`src/rtl/alu_vector_sequencer.sv`:
```
// alu_vector_sequencer
//   Holds up to DEPTH operand/control vectors and walks an external ALU
//   through load_a -> load_b -> mux for each one. The ALU result and flags
//   are captured per vector, compared with stored expected values under a
//   per-flag mask, and summarised in saturating pass/fail counters plus the
//   index of the first mismatch. Runs are single-pass or continuous-loop.
//
// Ports
//   clk, reset                 clock, asynchronous active-high reset
//   vec_we/vec_addr/vec_*      vector entry write port (IDLE only)
//   vec_count, loop_mode       run length and mode, sampled on start
//   start, stop                begin run / request end of run
//   op, alu_ctrl               operand and control word driven to the ALU
//   load_a, load_b,
//   load_b_from_bs,
//   load_b_from_muxa, mux      ALU phase strobes
//   result, carry,
//   halfcarry, zero            ALU outputs, captured at the end of MUX
//   busy, done                 run in progress / one-cycle end-of-run pulse
//   res_addr -> res_data,
//   res_flags, res_ok,
//   res_valid                  combinational per-entry result readback
//   pass_count, fail_count     saturating run statistics
//   fail_seen, first_fail_idx  first-mismatch tracking
module alu_vector_sequencer #(
    parameter int WIDTH  = 8,
    parameter int CTRL_W = 16,
    parameter int DEPTH  = 8,
    parameter int CNT_W  = 16,
    localparam int AW    = $clog2(DEPTH)
) (
    input  logic              clk,
    input  logic              reset,
    input  logic              vec_we,
    input  logic [AW-1:0]     vec_addr,
    input  logic [WIDTH-1:0]  vec_a,
    input  logic [WIDTH-1:0]  vec_b,
    input  logic [CTRL_W-1:0] vec_ctrl,
    input  logic [WIDTH-1:0]  vec_exp,
    input  logic [2:0]        vec_exp_flags,
    input  logic [2:0]        vec_flag_mask,
    input  logic [AW:0]       vec_count,
    input  logic              start,
    input  logic              loop_mode,
    input  logic              stop,
    output logic [WIDTH-1:0]  op,
    output logic [CTRL_W-1:0] alu_ctrl,
    output logic              load_a,
    output logic              load_b,
    output logic              load_b_from_bs,
    output logic              load_b_from_muxa,
    output logic              mux,
    input  logic [WIDTH-1:0]  result,
    input  logic              carry,
    input  logic              halfcarry,
    input  logic              zero,
    output logic              busy,
    output logic              done,
    input  logic [AW-1:0]     res_addr,
    output logic [WIDTH-1:0]  res_data,
    output logic [2:0]        res_flags,
    output logic              res_ok,
    output logic              res_valid,
    output logic [CNT_W-1:0]  pass_count,
    output logic [CNT_W-1:0]  fail_count,
    output logic              fail_seen,
    output logic [AW-1:0]     first_fail_idx
);

    localparam logic [AW:0] DEPTH_C = (AW+1)'(DEPTH);

    typedef enum logic [2:0] {
        S_IDLE,
        S_LOAD_A,
        S_LOAD_B,
        S_MUX,
        S_DONE
    } state_t;

    state_t state, state_nx;

    // Vector and result storage; deliberately not reset.
    logic [WIDTH-1:0]  mem_a     [DEPTH];
    logic [WIDTH-1:0]  mem_b     [DEPTH];
    logic [CTRL_W-1:0] mem_ctrl  [DEPTH];
    logic [WIDTH-1:0]  mem_exp   [DEPTH];
    logic [2:0]        mem_eflg  [DEPTH];
    logic [2:0]        mem_mask  [DEPTH];
    logic [WIDTH-1:0]  mem_res   [DEPTH];
    logic [2:0]        mem_rflg  [DEPTH];
    logic              mem_ok    [DEPTH];

    logic [DEPTH-1:0]  valid_bits;
    logic [AW-1:0]     idx;
    logic [AW:0]       count_q;
    logic              loop_q;
    logic              stop_q;

    logic [2:0]        flags_in;
    logic              match;
    logic              last;
    logic              stop_pend;
    logic              run_go;
    logic [AW:0]       count_in;

    assign flags_in  = {zero, halfcarry, carry};
    assign match     = (result == mem_exp[idx]) &&
                       (((flags_in ^ mem_eflg[idx]) & mem_mask[idx]) == 3'b000);
    assign last      = ({1'b0, idx} == (count_q - 1'b1));
    // A stop raised during the MUX cycle itself still ends the run there.
    assign stop_pend = stop_q | stop;
    assign run_go    = (state == S_IDLE) && start && (vec_count != '0);
    assign count_in  = (vec_count > DEPTH_C) ? DEPTH_C : vec_count;

    // Next state
    always_comb begin
        state_nx = state;
        case (state)
            S_IDLE:   if (start) state_nx = (vec_count == '0) ? S_DONE : S_LOAD_A;
            S_LOAD_A: state_nx = S_LOAD_B;
            S_LOAD_B: state_nx = S_MUX;
            S_MUX:    state_nx = (stop_pend || (last && !loop_q)) ? S_DONE : S_LOAD_A;
            S_DONE:   state_nx = S_IDLE;
            default:  state_nx = S_IDLE;
        endcase
    end

    // Outputs decoded from state so they drop as soon as reset hits.
    always_comb begin
        op               = '0;
        alu_ctrl         = '0;
        load_a           = 1'b0;
        load_b           = 1'b0;
        load_b_from_bs   = 1'b0;
        load_b_from_muxa = 1'b0;
        mux              = 1'b0;
        busy             = (state != S_IDLE);
        done             = (state == S_DONE);
        case (state)
            S_LOAD_A: begin
                op       = mem_a[idx];
                alu_ctrl = mem_ctrl[idx];
                load_a   = 1'b1;
            end
            S_LOAD_B: begin
                op               = mem_b[idx];
                alu_ctrl         = mem_ctrl[idx];
                load_b           = 1'b1;
                load_b_from_bs   = mem_ctrl[idx][0];
                load_b_from_muxa = mem_ctrl[idx][1];
            end
            S_MUX: begin
                op       = mem_b[idx];
                alu_ctrl = mem_ctrl[idx];
                mux      = 1'b1;
            end
            default: ;
        endcase
    end

    // Control and statistics
    always_ff @(posedge clk or posedge reset) begin
        if (reset) begin
            state          <= S_IDLE;
            idx            <= '0;
            count_q        <= '0;
            loop_q         <= 1'b0;
            stop_q         <= 1'b0;
            pass_count     <= '0;
            fail_count     <= '0;
            fail_seen      <= 1'b0;
            first_fail_idx <= '0;
            valid_bits     <= '0;
        end else begin
            state <= state_nx;
            if (run_go) begin
                idx            <= '0;
                count_q        <= count_in;
                loop_q         <= loop_mode;
                stop_q         <= stop;
                pass_count     <= '0;
                fail_count     <= '0;
                fail_seen      <= 1'b0;
                first_fail_idx <= '0;
                valid_bits     <= '0;
            end else if (state != S_IDLE) begin
                stop_q <= stop_q | stop;
            end

            if (state == S_MUX) begin
                valid_bits[idx] <= 1'b1;
                if (!match) begin
                    if (fail_count != '1) fail_count <= fail_count + 1'b1;
                    if (!fail_seen) begin
                        fail_seen      <= 1'b1;
                        first_fail_idx <= idx;
                    end
                end
                if (last) begin
                    if (pass_count != '1) pass_count <= pass_count + 1'b1;
                    idx <= '0;
                end else begin
                    idx <= idx + 1'b1;
                end
            end
        end
    end

    // Vector writes and result capture
    always_ff @(posedge clk) begin
        if (state == S_IDLE && vec_we) begin
            mem_a[vec_addr]    <= vec_a;
            mem_b[vec_addr]    <= vec_b;
            mem_ctrl[vec_addr] <= vec_ctrl;
            mem_exp[vec_addr]  <= vec_exp;
            mem_eflg[vec_addr] <= vec_exp_flags;
            mem_mask[vec_addr] <= vec_flag_mask;
        end
        if (state == S_MUX) begin
            mem_res[idx]  <= result;
            mem_rflg[idx] <= flags_in;
            mem_ok[idx]   <= match;
        end
    end

    assign res_data  = mem_res[res_addr];
    assign res_flags = mem_rflg[res_addr];
    assign res_ok    = mem_ok[res_addr];
    assign res_valid = valid_bits[res_addr];

endmodule

```
`config.mk`:
```
export PLATFORM = asap7
export DESIGN_NAME = alu_vector_sequencer
export DESIGN_NICKNAME = d
export VERILOG_FILES = /design/src/rtl/alu_vector_sequencer.sv
export SDC_FILE = /design/constraint.sdc
export NUM_CORES = 1
export LEC_CHECK = 0
export ABC_CLOCK_PERIOD_IN_PS = 935
export BUFFER_PORTS_ARGS = -buffer_cell BUFx2_ASAP7_75t_R
export CAP_MARGIN = 20
export CELL_PAD_IN_SITES_DETAIL_PLACEMENT = 2
export CELL_PAD_IN_SITES_GLOBAL_PLACEMENT = 2
export CORE_AREA = 1 1 39.1 31.7
export CORNER = TC
export CTS_BUF_LIST = BUFx8_ASAP7_75t_R
export CTS_CLUSTER_SIZE = 30
export DETAILED_ROUTE_END_ITERATION = 8
export DIE_AREA = 0 0 40.1 32.7
export GPL_ROUTABILITY_DRIVEN = 0
export PLACE_DENSITY_LB_ADDON = 0.1
export SKIP_LAST_GASP = 1
export SLEW_MARGIN = 0
export SYNTH_ARGS = -nofsm -noshare
export SYNTH_HDL_FRONTEND = slang
export SYNTH_SLANG_ARGS = --single-unit
```
`constraint.sdc`:
```
# times in ps, capacitances in fF
create_clock -name clk -period 935 [get_ports clk]
set_input_delay 187 -clock clk [delete_from_list [all_inputs] [get_ports clk]]
set_output_delay 187 -clock clk [all_outputs]
set_load 1 [all_outputs]
```
==> results summary <==
The flow ran to the end, and the final reports show no timing, DRC or antenna violations. The aggregate routed wire length is 9650 um. For this run, the number of Yosys warnings is 1. The cell depth of the worst min-delay path is 1. The area growth from synthesis to layout is 7.82%. The transition time of the tightest slew-check pin came out at 253 ps. Across every metal layer, demand over resource in global routing totals 0.0875.

The average cell area after synthesis came out at 0.131 um^2. The post-synthesis instance total is 2,644. The critical path start-end classification is register to output pin. The detail route stage leaves a number of antenna-violating nets equal to 0.

Of the post-synthesis cell area, the dominant cell type holds 0.391. For this run, the register share of the synthesized area comes to 0.452. The height of the die is 32.7 um. The final setup violation count came out at 0. Data arrives at the worst endpoint at 577 ps. The critical path goes through INVx4, BUFx6f, AO21x1, OA22x2, OA211x2, OR3x1, INVx1, BUFx2. Counting flops and latches in the post-synthesis netlist gives 520. The area of the core region came out at 0.00116 mm^2. The number of slew-limit violations in the final report came out at 0. The share of post-route cells with drive strength above 1 came out at 0.236. The largest clock skew in the final design came out at 7.52 ps. The clock tree synthesis step divided the H-tree into 3 levels.

The die covers 0.00131 mm^2. The leakage power came out at 298 nW. The largest voltage drop on the vdd net came out at 1.77 mV. The first detailed-routing pass took 4 iterations. In this run, post-CTS repair resized a total of 0 instances. For this design the ratio of total power to cell area is 9060 mW/mm^2. The worst hold path terminates at fail_seen$_DFF_PP0_. The synthesized design spends more area on one cell type than any other, namely DFFHQNx1_ASAP7_75t_R. The number of global-route vias before repair came out at 23,584. The tightest min-delay check is of the register to register type.

The I/O pin count is 153. The clock transition time at the flip-flop clock pins of the worst setup and hold paths came out at 16 ps. The dominant synthesized flop cell is DFFHQNx1_ASAP7_75t_R.

The aggregate negative setup slack came out at 0 ps. By area the synthesized netlist is led by DFFHQNx1_ASAP7_75t_R, AO21x1_ASAP7_75t_R, NOR2x1_ASAP7_75t_R, DFFASRHQNx1_ASAP7_75t_R, BUFx2_ASAP7_75t_R. The number of buffers created by CTS is 69.

After floorplanning, the core was divided into 113 placement rows. The maximum number of buffers from clock root to sink is 3. The largest incremental delay on the critical path came out at 133 ps. Dividing the detail-routed wire length by the instance count gives 3.13 um. The clock period minus worst slack came out at 764 ps. The maximum operating frequency is 1.31 GHz. The relative slew slack came out at 0.209. During placement, the flow inserted port buffers numbering 152. The largest individual stage delay along the critical path comes from the cell DFFASRHQNx1_ASAP7_75t_R. The capture instance of the worst register-to-register path is fail_count[10]$_DFF_PP0_. The total of fill cells in the finished design came out at 6,230. The footprint of the multi-input gates came out at 168 um^2. The die boundary width is 40.1 um. The critical-path maximum fanout came out at 50. The clock reaches the later pin of the worst-skew pair after 94 ps. Across the run, the number of max-cap violations was 0. The number of nets in the finished design came out at 2,824.

In this run, distinct cell masters in the synthesized netlist total 34. The count of hold buffers inserted by post-cts repair came out at 0. The detailed router placed 23,896 vias in this run. The sequential cells in the finished layout cover a total of 157 um^2.

The proportion of synthesized flip-flops having asynchronous set or reset came out at 0.108. The starting density of the core is 0.298. Using the TritonRoute via totals, the vias-per-cell ratio works out to 7.76. The maximum number of pins on one net before global-route repair is 93. The wire-length estimate of the detail-placed layout is 5840 um. The CTS tree is built.

The worst hold slack after final layout is 55.9 ps. The worst register-to-register path begins at idx[1]$_DFFE_PP0P_. The required time of the worst setup path is 748 ps. The final number of hold-violating endpoints is 0. The reg2reg setup slack came out at 241 ps. The number of clock sinks seen by CTS is 520. The startpoint class of the critical path is a register. The worst hold path begins at fail_seen$_DFF_PP0_. The worst setup path is captured at an output pin. By count the netlist is led by AO21x1_ASAP7_75t_R, NOR2x1_ASAP7_75t_R, DFFHQNx1_ASAP7_75t_R. Setup repair after global routing left no endpoint under its margin. In the routed design, unresolved DRC markers number 0.

The wire length of the first global-routing pass is 14,300 um. Global routing finished with a remaining overflow of 0. The first-iteration detailed-routing DRC count came out at 441. Once the clock tree was built, the setup fixing pass inserted 0 buffers. The final total power came out at 3.38 mW. Clock tree synthesis selected as its root buffer the cell BUFx8_ASAP7_75t_R. The total inserted antenna cells came out at 0. The length in cells of the worst reg-to-reg path came out at 10. Dividing the final minimum period by the clock period gives 0.817. The total standard cell area after synthesis came out at 346 um^2. AO21x1_ASAP7_75t_R is the most common cell in the netlist.
registers in the layout, indices dropped and copies added, names as in the netlist:
signal	cells
valid_bits	8
mem_res	64
mem_ctrl	128
mem_a	64
stop_q	1
mem_eflg	24
mem_b	64
fail_seen	1
state	3
mem_exp	64
pass_count	16
fail_count	16
first_fail_idx	3
idx	3
mem_ok	8
mem_rflg	24
count_q	4
loop_q	1
mem_mask	24
cell families after synthesis:
group                  share of synthesized area
flip-flops                                 0.452
other                                   0.000126
AO/OA/AOI/OAI                              0.267
buffers and inverters                     0.0621
XOR/XNOR                                 0.00417
AND/OR/NAND/NOR                            0.215
critical path: cells and delay by family, from the launching register on:
family	cells	cell delay [ps]
buf+inv	4	174
flops	1	133
compound gates	3	98
simple gates	1	32
layer usage:
metal  global-route usage  routed length (um)  up-vias
M2                  0.214                4410    13894
M1                      -                   -     9104
M3                  0.171                4460      681
M7                      0                   0        -
M4                 0.0207                 427      217
M5                 0.0221                 354        0
M6                      0                   0        0
through the flow:
stage	instance area, um^2	util	worst slack [ps]	std cells
2_1_floorplan	349	-	393	2699
3_3_place_gp	357	0.307	244	2963
3_5_place_dp	357	0.307	243	2963
4_1_cts	373	0.321	152	3081
5_1_grt	373	0.321	136	3081
6_report	373	0.321	171	3081
layout make-up:
class	count	area share
Multi-Input combinational cell	1769	0.450
Sequential cell	520	0.419
Clock buffer	86	0.0403
Timing Repair Buffer	187	0.0393
Tap cell	283	0.0221
Inverter	148	0.0176
Tie cell	56	0.00656
Clock inverter	32	0.00441
power breakdown:
group,internal (mW),switching [mW],total [mW],leakage [nW]
logic,0.766,0.598,1.36,161
registers,1.21,0.237,1.45,114
clock network,0.317,0.253,0.570,21.8
total,2.29,1.09,3.38,298
placed cells by master (no fill, tap or decap), drive strengths merged, types with 15 or more instances in the layout:
master     synthesis  final
AND2             101    101
AND3              38     38
AO21             589    589
AO221             20     20
BUF              206    273
DFFASRHQN         56     56
DFFHQN           464    464
INV              148    180
NAND2            102    102
NOR2             475    475
OA21              54     54
OA211            113    113
OA22              38     38
OAI21             59     59
OR2               45     45
OR3               53     53
OR4               15     15
TIEHI              1     56
worst max path at each step:
stage,to,startpoint,slack (ps)
floorplan,res_data[0],res_addr[1],393
global placement,res_flags[1],res_addr[1],244
detailed placement,fail_count[11]$_DFF_PP0_,idx[1]$_DFFE_PP0P_,243
CTS,op[6],idx[1]$_DFFE_PP0P_,152
global route,alu_ctrl[12],idx[1]$_DFFE_PP0P_,136
finish,alu_ctrl[12],idx[1]$_DFFE_PP0P_,171
Power figures use the tool's default switching activity.
